===== src/rtl/frame_sequencer.sv =====
// Per-frame scheduler: PHYS_STEPS physics substeps, one environment pass, then a commit.
// Optional watchdog on the wait states is enabled by defining FRAME_SEQ_WATCHDOG_EN.
module frame_sequencer #(
    parameter int PHYS_STEPS     = 2,
    parameter int CNT_BITS       = 8,
    parameter int TIMEOUT_CYCLES = 1_000_000
) (
    input  logic                            clk_in,
    input  logic                            rst_in,
    input  logic                            new_frame_in,
    output logic                            phys_start_out,
    input  logic                            phys_done_in,
    output logic                            env_start_out,
    input  logic                            env_done_in,
    output logic                            commit_out,
    output logic                            busy_out,
    output logic [$clog2(PHYS_STEPS+1)-1:0] step_idx_out,
    output logic [CNT_BITS-1:0]             overrun_count_out,
    output logic                            timeout_out
);
    // state        | meaning
    // S_IDLE       | waiting for a new-frame pulse
    // S_PHYS_START | phys_start pulse for substep step_idx
    // S_PHYS_WAIT  | waiting for phys_done
    // S_ENV_START  | env_start pulse
    // S_ENV_WAIT   | waiting for env_done
    // S_COMMIT     | commit pulse, back to idle next cycle

    localparam int IDX_W = $clog2(PHYS_STEPS + 1);
    localparam logic [IDX_W-1:0] LAST_IDX = IDX_W'(PHYS_STEPS - 1);

    if (PHYS_STEPS < 1 || TIMEOUT_CYCLES < 1) begin : g_bad_param
        $error("frame_sequencer: PHYS_STEPS and TIMEOUT_CYCLES must be >= 1");
    end

    typedef enum logic [2:0] {
        S_IDLE,
        S_PHYS_START,
        S_PHYS_WAIT,
        S_ENV_START,
        S_ENV_WAIT,
        S_COMMIT
    } state_t;

    state_t               state_q;
    logic                 phys_start_q;
    logic                 env_start_q;
    logic                 commit_q;
    logic                 busy_q;
    logic [IDX_W-1:0]     step_idx_q;
    logic [CNT_BITS-1:0]  overrun_q;
    logic [CNT_BITS-1:0]  overrun_d;

    assign overrun_d = (&overrun_q) ? overrun_q : overrun_q + 1'b1;

`ifdef FRAME_SEQ_WATCHDOG_EN
    localparam int WD_W = (TIMEOUT_CYCLES > 1) ? $clog2(TIMEOUT_CYCLES) : 1;
    localparam logic [WD_W-1:0] WD_LOAD = WD_W'(TIMEOUT_CYCLES - 1);

    logic [WD_W-1:0] wd_q;
    logic            timeout_q;
    logic            wd_expired;

    assign wd_expired  = (wd_q == '0);
    assign timeout_out = timeout_q;
`else
    assign timeout_out = 1'b0;
`endif

    always_ff @(posedge clk_in) begin
        if (rst_in) begin
            state_q      <= S_IDLE;
            phys_start_q <= 1'b0;
            env_start_q  <= 1'b0;
            commit_q     <= 1'b0;
            busy_q       <= 1'b0;
            step_idx_q   <= '0;
            overrun_q    <= '0;
`ifdef FRAME_SEQ_WATCHDOG_EN
            wd_q         <= '0;
            timeout_q    <= 1'b0;
`endif
        end else begin
            phys_start_q <= 1'b0;
            env_start_q  <= 1'b0;
            commit_q     <= 1'b0;

            // Frames arriving mid-sequence are dropped, only counted.
            if (new_frame_in && state_q != S_IDLE)
                overrun_q <= overrun_d;

            case (state_q)
                S_IDLE: begin
                    if (new_frame_in) begin
                        state_q      <= S_PHYS_START;
                        phys_start_q <= 1'b1;
                        busy_q       <= 1'b1;
                        step_idx_q   <= '0;
                    end
                end
                S_PHYS_START: begin
                    state_q <= S_PHYS_WAIT;
`ifdef FRAME_SEQ_WATCHDOG_EN
                    wd_q    <= WD_LOAD;
`endif
                end
                S_PHYS_WAIT: begin
                    if (phys_done_in) begin
                        if (step_idx_q < LAST_IDX) begin
                            step_idx_q   <= step_idx_q + 1'b1;
                            state_q      <= S_PHYS_START;
                            phys_start_q <= 1'b1;
                        end else begin
                            state_q     <= S_ENV_START;
                            env_start_q <= 1'b1;
                        end
                    end
`ifdef FRAME_SEQ_WATCHDOG_EN
                    else if (wd_expired) begin
                        state_q   <= S_IDLE;
                        busy_q    <= 1'b0;
                        timeout_q <= 1'b1;
                    end else begin
                        wd_q <= wd_q - 1'b1;
                    end
`endif
                end
                S_ENV_START: begin
                    state_q <= S_ENV_WAIT;
`ifdef FRAME_SEQ_WATCHDOG_EN
                    wd_q    <= WD_LOAD;
`endif
                end
                S_ENV_WAIT: begin
                    if (env_done_in) begin
                        state_q  <= S_COMMIT;
                        commit_q <= 1'b1;
                    end
`ifdef FRAME_SEQ_WATCHDOG_EN
                    else if (wd_expired) begin
                        state_q   <= S_IDLE;
                        busy_q    <= 1'b0;
                        timeout_q <= 1'b1;
                    end else begin
                        wd_q <= wd_q - 1'b1;
                    end
`endif
                end
                S_COMMIT: begin
                    state_q <= S_IDLE;
                    busy_q  <= 1'b0;
                end
                default: begin
                    state_q <= S_IDLE;
                    busy_q  <= 1'b0;
                end
            endcase
        end
    end

    assign phys_start_out    = phys_start_q;
    assign env_start_out     = env_start_q;
    assign commit_out        = commit_q;
    assign busy_out          = busy_q;
    assign step_idx_out      = step_idx_q;
    assign overrun_count_out = overrun_q;

endmodule

===== config.mk =====
export PLATFORM = asap7
export DESIGN_NAME = frame_sequencer
export DESIGN_NICKNAME = d
export VERILOG_FILES = /design/src/rtl/frame_sequencer.sv
export SDC_FILE = /design/constraint.sdc
export NUM_CORES = 1
export LEC_CHECK = 0
export BUFFER_PORTS_ARGS = -buffer_cell BUFx4_ASAP7_75t_R
export CAP_MARGIN = 15
export CORE_AREA = 1 1 8.6 8.1
export CORNER = TC
export CTS_CLUSTER_DIAMETER = 25
export DETAILED_ROUTE_END_ITERATION = 8
export DIE_AREA = 0 0 9.6 9.1
export GPL_TIMING_DRIVEN = 0
export HOLD_SLACK_MARGIN = 15.0
export SKIP_CTS_REPAIR_TIMING = 1
export SLEW_MARGIN = 20
export SYNTH_ARGS = -nofsm -noshare
export SYNTH_HDL_FRONTEND = slang
export SYNTH_SLANG_ARGS = --single-unit

===== constraint.sdc =====
# times in ps, capacitances in fF
create_clock -name clk_in -period 580 [get_ports clk_in]
set_input_delay 116 -clock clk_in [delete_from_list [all_inputs] [get_ports clk_in]]
set_output_delay 116 -clock clk_in [all_outputs]
set_load 2 [all_outputs]

==> parameters.txt, run 1 <==
Parameter                              Value

Outcome
  Run status ... complete, no violations

Cells and area
  Nets ... 135
  Count of placed standard cells in the final layout, fillers left out ... 181
  Ratio of cells with drive above 1 in the final layout ... 0.357
  P&R area growth vs syn ... 28.3%
  Antenna Diode Count ... 0

Timing
  Hold Violations, Final ... 0
  Final period util ... 0.495
  Setup repair after global routing missed its margin ... false
  Total Negative Setup Slacks ... 0 ps
  Minimum clock period after layout ... 287 ps
  Final Max Slew Viols ... 0
  Rel. slew slack ... 0.773
  Achievable frequency ... 3490 MHz
  Worst slew pin tran ... 72.7 ps
  Clock tree skew after final layout ... 3.41 ps
  Hold WS ... 55.6 ps
  Setup violators final ... 0

Die
  Starting Density ... 0.236
  Number of primary I/O pins ... 20
  Height of the die ... 9.10 um
  Width of the die ... 9.60 um
  Die outline area ... 87.4 um2
  Area of the core ... 53.1 um2
  Row count ... 26

Global route
  Total congestion overflow ... 0
  Number of global-route vias before repair ... 883
  First-pass GRT wire length ... 357 um
  GRT Resource Usage Total ... 0.0331
  Pin count of the biggest net entering global routing ... 11

Route
  M4 Wirelength ... 18 um
  Routed wl M3 ... 106 um
  Initial detailed-routing violation count ... 8
  Final ANT Viol Nets ... 0
  DRC violation count after routing ... 0
  Vias per cell ... 5.10
  Via count ... 923
  Detailed-routing wirelength on M2 ... 84 um
  Total iterations of the first detailed-routing run ... 2
  Routed len/inst ... 1.22 um
  Sum of routed wire length over all layers ... 221 um

Logic synthesis
  Top cells by count, synth ... 24 x INVx1, 17 x DFFHQNx1, 7 x AND3x1, 6 x OA21x2
  Top_reg_cell synth ... DFFHQNx1
  Synth Warn # ... 1
  Number of cells produced by synthesis ... 108
  Cells taking the most area after synthesis ... DFFHQNx1 40%, INVx1 8.4%, AND3x1 4.9%, OA21x2 4.9%, NAND2x1 3.5%
  Post-synthesis sequential area ratio ... 0.396
  Top cell type's share of synthesized area ... 0.396
  Count of distinct cell types in the synthesized netlist ... 27
  Flip-flop and latch count after synthesis ... 17
  Synthesized area ... 12.5 um2
  Proportion of synthesized flip-flops having asynchronous set or reset ... 0
  Average size of a mapped cell ... 0.116 um2
  Largest area contributor in the netlist ... DFFHQNx1
  Number of nets in the synthesized netlist ... 113
  Top-count cell post-synth ... INVx1

Placed design
  Placed cell count ... 177
  Detailed placement HPWL ... 177 um
  IO Port Bufs ... 17
  Weighted congestion reported at the end of routability-driven placement ... 0.484

Worst setup path
  Cells traversed along the worst timing path ... INVx1 -> BUFx4
  Crit path arrival time ... 171 ps
  Data required time at the worst endpoint ... 464 ps
  Maximum fanout count along the critical path ... 5
  CP Launch Type ... flip-flop
  Count of buffering cells on the critical path with inverters included ... 2
  Kind of end point of the critical path ... primary output
  Crit-path max cell delay ... 61 ps
  Critical Setup Path Class ... reg2out
  Family of cells with the greatest summed delay on the critical path ... buffers and inverters
  Slowest cell on crit path ... DFFHQNx1

Clock tree
  Maximum level of the CTS H-tree ... 1
  CTS tree ... done
  Clock latency reported for the late side of the worst-skew pair ... 45 ps
  TritonCTS Buffers ... 3
  Clock slew at reported path FFs ... 30 ps
  Buffer depth of the longest clock path ... 2
  Number of sinks driven by the clock tree ... 17
  CTS Root Buffer Type ... BUFx2

Power
  Total power density per cell area ... 4690 nW/um2
  Static Leak ... 14.5 nW
  Max VDD drop ... 0.000799 V

Run
  Number of max-capacitance violations reported ... 0

Worst hold path
  Path type of the worst min-delay path ... reg2reg
-- layout make-up --
type	count	area (um2)
buffer	7	0.539
clock buffer	4	0.292
fill	267	37.0
inverter	25	1.11
multi-input combinational	58	5.88
sequential	17	4.96
tap	52	1.52
tie	1	0.0437
timing repair buffer	17	1.74
-- state kept, by name, indices dropped and copies added, names as in the netlist --
signal,count
state_q,3
phys_start_out,1
busy_out,1
step_idx_out,2
commit_out,1
overrun_count_out,8
env_start_out,1
-- power by group --
group / internal (mW) / switching, mW / total (mW) / leakage, nW
clock: 0.00705 / 0.0109 / 0.0179 / 0.273
sequential: 0.0374 / 0.000864 / 0.0382 / 3.76
combinational: 0.00919 / 0.00998 / 0.0192 / 10.5
-- path summary, 6_finish.rpt --
check                                                        from                                 to  slack [ps]  cells past startpoint
worst min-delay path            overrun_count_out[7]$_SDFFE_PP0P_  overrun_count_out[7]$_SDFFE_PP0P_          56                      1
worst min register to register  overrun_count_out[7]$_SDFFE_PP0P_  overrun_count_out[7]$_SDFFE_PP0P_          56                      1
worst max-delay path            overrun_count_out[0]$_SDFFE_PP0P_               overrun_count_out[0]         293                      2
worst max register to register  overrun_count_out[1]$_SDFFE_PP0P_  overrun_count_out[2]$_SDFFE_PP0P_         344                      5
-- through the flow --
stage | total power [mW] | worst slack (ps) | instance area, um2 | util
6_report | 0.0754 | 293 | 16.1 | 0.303
5_1_grt | 0.0783 | 284 | 16.1 | 0.303
4_1_cts | 0.0760 | 291 | 16.1 | 0.303
3_5_place_dp | 0.0590 | 316 | 15.8 | 0.297
3_3_place_gp | 0.0588 | 317 | 15.8 | 0.297
2_1_floorplan | 0.0548 | 348 | 12.5 | -
-- per-layer routing --
metal	track usage	part of all wire
M2	0.0636	0.38
M3	0.0680	0.48
M4	0.0125	0.081
M5	0.0173	0.050
M6	0	0
M7	0	0
-- logic make-up (layout without fill, tap and decap cells) --
kind of cell    Yosys count  count (layout)  synth area share
simple gates             37              37             0.278
buf+inv                  32              53             0.132
compound gates           21              21             0.191
flops                    17              17             0.396
other cells               1               1           0.00349
-- cells in the final DEF, fill, tap and decap left out, drive strengths merged --
master,synthesis,routed
OAI22,1,1
AND4,4,4
AO32,1,1
OR4,3,3
AO221,1,1
NAND2,5,5
NAND3,1,1
NOR2,4,4
OA21,6,6
INV,25,25
OR2,1,1
AOI21,3,3
OR3,5,5
AO21,3,3
TIELO,1,1
OAI21,2,2
AND3,9,9
BUF,7,28
AOI211,1,1
OA211,3,3
OR5,1,1
AND2,4,4
DFFHQN,17,17
(Power assumes the default switching activity.)
==> run 2, diff against run 1 <==
- ABC_AREA: unset -> 1
- CORE_AREA: 1 1 8.6 8.1 -> 1 1 9 8.4
- DIE_AREA: 0 0 9.6 9.1 -> 0 0 10 9.4
- clock period: 580 -> 280 ps (I/O delays scaled with it)
==> run 2 against run 1 <==
- die area rose by 7.6%
- cell area is 9.3% higher
- first-iteration DRC count fell by 13%
- sequential share of layout area decreased by 2.6 points
- register-to-register slack lost 330 ps
- largest cell class unchanged
==> parameters.txt, run 2 <==
Parameter                              Value

Run
  Number of max-capacitance violations reported ... 0

Worst setup path
  Data required time at the worst endpoint ... 314 ps
  Slowest cell on crit path ... DFFHQNx1
  Cells traversed along the worst timing path ... NAND2x2 -> OAI21x1 -> AOI21x1 -> AND2x4 -> NOR2x2
  CP Launch Type ... flip-flop
  Critical Setup Path Class ... reg2reg
  Crit-path max cell delay ... 78 ps
  Crit path arrival time ... 297 ps
  Kind of end point of the critical path ... flip-flop
  Maximum fanout count along the critical path ... 8

Clock tree
  CTS tree ... done
  Maximum level of the CTS H-tree ... 1
  Clock slew at reported path FFs ... 33 ps
  Buffer depth of the longest clock path ... 2
  TritonCTS Buffers ... 3
  Clock latency reported for the late side of the worst-skew pair ... 46 ps
  Number of sinks driven by the clock tree ... 17
  CTS Root Buffer Type ... BUFx2

Timing
  Total Negative Setup Slacks ... 0 ps
  Achievable frequency ... 3800 MHz
  Hold WS ... 30.1 ps
  Minimum clock period after layout ... 263 ps
  Setup repair after global routing missed its margin ... false
  Rel. slew slack ... 0.693
  Setup violators final ... 0
  Final WS setup ... 16.9 ps
  Hold Violations, Final ... 0
  Worst slew pin tran ... 98.4 ps
  Final period util ... 0.940
  Clock tree skew after final layout ... 3.68 ps
  Final Max Slew Viols ... 0

Route
  Via count ... 886
  Total iterations of the first detailed-routing run ... 2
  Vias per cell ... 4.71
  Initial detailed-routing violation count ... 7
  Sum of routed wire length over all layers ... 228 um
  Final ANT Viol Nets ... 0
  DRC violation count after routing ... 0
  Routed len/inst ... 1.21 um

Logic synthesis
  Count of distinct cell types in the synthesized netlist ... 21
  Post-synthesis sequential area ratio ... 0.358
  Proportion of synthesized flip-flops having asynchronous set or reset ... 0
  Number of cells produced by synthesis ... 113
  Cells taking the most area after synthesis ... DFFHQNx1 36%, NOR2x1 8.9%, AOI21x1 7.6%, OAI21x1 7.6%, NAND2x1 7.0%
  Number of nets in the synthesized netlist ... 118
  Top cells by count, synth ... 21 x INVx1, 17 x DFFHQNx1, 14 x NOR2x1, 11 x NAND2x1
  Synth Warn # ... 1
  Average size of a mapped cell ... 0.122 um2
  Top cell type's share of synthesized area ... 0.358
  Synthesized area ... 13.8 um2
  Top-count cell post-synth ... INVx1
  Top_reg_cell synth ... DFFHQNx1
  Flip-flop and latch count after synthesis ... 17
  Largest area contributor in the netlist ... DFFHQNx1

Power
  Power share of the combinational group ... 0.252
  Sw Ratio ... 0.315
  Clock network power share ... 0.278
  Power share of the sequential group ... 0.470
  Static Leak ... 15.1 nW
  Switching power total ... 0.0569 mW
  Internal power ... 0.124 mW
  Max VDD drop ... 0.00156 V
  Total power density per cell area ... 10300 nW/um2

Die
  Height of the die ... 9.40 um
  Area of the core ... 57.9 um2
  Row count ... 27
  Width of the die ... 10 um
  Starting Density ... 0.239
  Number of primary I/O pins ... 20
  Die outline area ... 94.0 um2

Global route
  First-pass GRT wire length ... 390 um
  Number of global-route vias before repair ... 916
  Total congestion overflow ... 0
  Pin count of the biggest net entering global routing ... 11
  GRT Resource Usage Total ... 0.0325

Cells and area
  Commonest non-fill, non-tap cell in the layout ... INVx1
  Count of placed standard cells in the final layout, fillers left out ... 188
  Highest-count cells in the layout ignoring fill and taps ... 21 x INVx1, 17 x DFFHQNx1, 17 x BUFx4, 14 x NOR2x1, 11 x NAND2x1
  Antenna Diode Count ... 0
  Ratio of cells with drive above 1 in the final layout ... 0.276
  Nets ... 140
  P&R area growth vs syn ... 27.0%
  Max FFs per register ... 8

Placed design
  Detailed placement HPWL ... 188 um
  Placed cell count ... 184
  Weighted congestion reported at the end of routability-driven placement ... 0.475
  IO Port Bufs ... 17
  Worst Setup Slack post-DPL ... 19.2 ps

Outcome
  Run status ... complete, no violations

Worst hold path
  Path type of the worst min-delay path ... in2reg
[run 2: changes by cell type in the layout (fill, tap and decap cells not counted), moves of 4 or more]
cell / change
NOR2x1: +10
AOI21x1: +6
OA21x2: -6
AND3x1: -4
OAI21x1: +7
NAND2x1: +6
BUFx2: -4
[run 2: cell families after synthesis]
family / Yosys count / synth area share
AO/OA/AOI/OAI: 20 / 0.164
XOR/XNOR: 3 / 0.0348
buffers and inverters: 24 / 0.0811
flip-flops: 17 / 0.358
other: 1 / 0.00316
AND/OR/NAND/NOR: 48 / 0.358
[run 2: power groups by stage]
| stage | sequential, mW | combinational [mW] | clock [mW] |
|---|---|---|---|
| floorplan | 0.0876 | 0.0360 | 0 |
| global placement | 0.0881 | 0.0457 | 0 |
| detailed placement | 0.0881 | 0.0457 | 0 |
| CTS | 0.0849 | 0.0459 | 0.0511 |
| global route | 0.0851 | 0.0480 | 0.0531 |
| finish | 0.0848 | 0.0454 | 0.0503 |
[run 2: stage by stage]
step | power [mW] | utilization | area, um2
final | 0.181 | 0.304 | 17.6
after detailed placement | 0.134 | 0.296 | 17.1
after global routing | 0.186 | 0.304 | 17.6
after CTS | 0.182 | 0.304 | 17.6
after global placement | 0.134 | 0.296 | 17.1
after floorplan | 0.124 | - | 13.8
[run 2: layout make-up]
| class | count | area (um2) |
|---|---|---|
| Clock buffer | 4 | 0.423 |
| Tie cell | 1 | 0.0437 |
| Inverter | 22 | 0.977 |
| Fill cell | 285 | 40.3 |
| Sequential cell | 17 | 4.96 |
| Multi-Input combinational cell | 71 | 7.71 |
| Buffer | 2 | 0.146 |
| Tap cell | 54 | 1.57 |
| Timing Repair Buffer | 17 | 1.74 |
[run 2: path summary, 6_finish.rpt]
kind / startpoint / end / slack (ps) / cells after the start
setup / recovery: state_q[0]$_SDFFE_PP0P_ / overrun_count_out[0]$_SDFFE_PP0P_ / 17 / 5
setup reg to reg: state_q[0]$_SDFFE_PP0P_ / overrun_count_out[0]$_SDFFE_PP0P_ / 17 / 5
hold / removal: env_done_in / commit_out$_SDFF_PP0_ / 30 / 2
hold reg to reg: overrun_count_out[7]$_SDFFE_PP0P_ / overrun_count_out[7]$_SDFFE_PP0P_ / 54 / 1
[run 2: per-layer routing]
layer  track usage  vias to the layer above  routed length, um
M2          0.0728                      462                101
M4          0.0113                       13                 16
M3          0.0563                       22                 99
M6               0                        0                  0
M7               0                        -                  0
M1               -                      389                  -
M5          0.0196                        0                 12
[run 2: critical path, delay by kind of cell, from the launching register on]
kind	cells	cell delay, ps
AOI/OAI and AO/OA	2	100
and+or+nand+nor	3	69
DFF	1	78
==> run 3, diff against run 2 <==
==> constraint.sdc (replaced) <==
# times in ps, capacitances in fF
create_clock -name clk_in -period 280 [get_ports clk_in]
set_input_delay 14 -clock clk_in [delete_from_list [all_inputs] [get_ports clk_in]]
set_output_delay 14 -clock clk_in [all_outputs]
set_load 2 [all_outputs]
==> run 3 against run 2 <==
- via count increased by 6.9%
- critical path depth unchanged
- global-route usage unchanged
- clock power hardly changed
- die area unchanged
- critical endpoint unchanged
- highest routed layer unchanged
==> parameters.txt, run 3 (synthesized netlist as in run 2, its figures left out) <==
Parameter                              Value

Die
  Row count ... 27
  Starting Density ... 0.239
  Height of the die ... 9.40 um
  Area of the core ... 57.9 um2
  Width of the die ... 10 um
  Die outline area ... 94.0 um2
  Number of primary I/O pins ... 20

Global route
  Pin count of the biggest net entering global routing ... 11
  Number of global-route vias before repair ... 916
  First-pass GRT wire length ... 390 um
  GRT Resource Usage Total ... 0.0325
  Total congestion overflow ... 0

Timing
  Hold Violations, Final ... 0
  Final WS setup ... 16.5 ps
  Worst slew pin tran ... 98.1 ps
  Rel. slew slack ... 0.693
  Final Max Slew Viols ... 0
  Minimum clock period after layout ... 263 ps
  Final period util ... 0.941
  Achievable frequency ... 3800 MHz
  Setup repair after global routing missed its margin ... false
  Setup violators final ... 0
  Clock tree skew after final layout ... 3.98 ps
  Total Negative Setup Slacks ... 0 ps

Run
  Number of max-capacitance violations reported ... 0

Worst setup path
  Critical Setup Path Class ... reg2reg
  Worst R2R Setup Slack ... 17 ps
  Maximum fanout count along the critical path ... 8
  CP Launch Type ... flip-flop
  Count of cells along the worst register-to-register path ... 5
  Crit path arrival time ... 297 ps
  Kind of end point of the critical path ... flip-flop
  Startpoint of the worst register-to-register path ... state_q[0]$_SDFFE_PP0P_
  Destination of the worst register-to-register timing path ... overrun_count_out[0]$_SDFFE_PP0P_
  Data required time at the worst endpoint ... 314 ps

Route
  Via count ... 947
  Final ANT Viol Nets ... 0
  DRC violation count after routing ... 0
  Total iterations of the first detailed-routing run ... 2
  Routed len/inst ... 1.20 um
  Initial detailed-routing violation count ... 6
  Vias per cell ... 4.83
  Sum of routed wire length over all layers ... 235 um

Power
  Max VDD drop ... 0.00162 V
  Static Leak ... 15.7 nW
  Total design power ... 0.183 mW
  Sw Ratio ... 0.316
  Total power density per cell area ... 10100 nW/um2
  Power share of the sequential group ... 0.464
  Switching power total ... 0.0577 mW
  Power share of the combinational group ... 0.259
  Internal power ... 0.125 mW
  Clock network power share ... 0.276

Cells and area
  Max FFs per register ... 8
  Highest-count cells in the layout ignoring fill and taps ... 21 x INVx1, 17 x DFFHQNx1, 17 x BUFx4, 14 x NOR2x1, 13 x BUFx2
  Nets ... 148
  Ratio of cells with drive above 1 in the final layout ... 0.317
  Antenna Diode Count ... 0
  Number of filler cells placed in the layout ... 286
  Count of placed standard cells in the final layout, fillers left out ... 196
  P&R area growth vs syn ... 31.2%
  Area occupied by multi-input gates ... 7.71 um2
  Commonest non-fill, non-tap cell in the layout ... INVx1
  Register cell area after layout ... 4.96 um2

Outcome
  Run status ... complete, no violations

Clock tree
  TritonCTS Buffers ... 3
  Clock slew at reported path FFs ... 33 ps
  Maximum level of the CTS H-tree ... 1
  Clock latency reported for the late side of the worst-skew pair ... 46 ps
  Buffer depth of the longest clock path ... 2
  CTS tree ... done
  CTS Root Buffer Type ... BUFx2
  Number of sinks driven by the clock tree ... 17

Placed design
  Detailed placement HPWL ... 188 um
  Worst Setup Slack post-DPL ... 19.2 ps
  Placed cell count ... 184
  IO Port Bufs ... 17
  Weighted congestion reported at the end of routability-driven placement ... 0.475

Worst hold path
  Number of cells on the worst hold path ... 4
  Origin of the worst min-delay path ... phys_done_in
  Path type of the worst min-delay path ... in2reg
  Worst Hold Endpoint ... env_start_out$_SDFF_PP0_
run 3: how the worst max path moves through the flow:
stage / startpoint / endpoint / slack (ps) / cells past startpoint
after global routing: state_q[1]$_SDFFE_PP0P_ / overrun_count_out[0]$_SDFFE_PP0P_ / 7 / 5
after CTS: state_q[0]$_SDFFE_PP0P_ / overrun_count_out[0]$_SDFFE_PP0P_ / 17 / 5
after floorplan: state_q[0]$_SDFFE_PP0P_ / overrun_count_out[0]$_SDFFE_PP0P_ / 40 / 5
after global placement: state_q[0]$_SDFFE_PP0P_ / overrun_count_out[0]$_SDFFE_PP0P_ / 18 / 5
final: state_q[0]$_SDFFE_PP0P_ / overrun_count_out[0]$_SDFFE_PP0P_ / 17 / 5
after detailed placement: state_q[0]$_SDFFE_PP0P_ / overrun_count_out[0]$_SDFFE_PP0P_ / 19 / 5
run 3: cell type report:
cell class	count	share of cell area
Buffer	2	0.00803
Clock buffer	4	0.0233
Inverter	22	0.0538
Multi-Input combinational cell	71	0.425
Sequential cell	17	0.273
Tap cell	54	0.0867
Tie cell	1	0.00241
Timing Repair Buffer	25	0.128
run 3: worst max-delay path: stages, from the launching register on:
cell      delay, ps
DFFHQNx1         78
NAND2x2          28
OAI21x1          54
AOI21x1          46
AND2x4           32
NOR2x2            9
run 3: power groups by stage:
stage               clock, mW  combinational (mW)  sequential, mW
floorplan                   0              0.0360          0.0876
global placement            0              0.0457          0.0881
global route           0.0531              0.0500          0.0851
CTS                    0.0511              0.0459          0.0849
detailed placement          0              0.0457          0.0881
finish                 0.0505              0.0474          0.0848
run 3: per-stage QoR:
step           hold slack [ps]  instance area (um2)   util
3_5_place_dp              43.7                 17.1  0.296
5_1_grt                   21.1                 18.2  0.314
3_3_place_gp              43.7                 17.1  0.296
4_1_cts                  -13.1                 17.6  0.304
2_1_floorplan             16.6                 13.8      -
6_report                  21.6                 18.2  0.314
run 3: routing by layer:
metal | track usage | wire, um
M7 | 0 | 0
M6 | 0 | 0
M5 | 0.0196 | 12
M4 | 0.0113 | 13
M3 | 0.0563 | 102
M2 | 0.0728 | 108
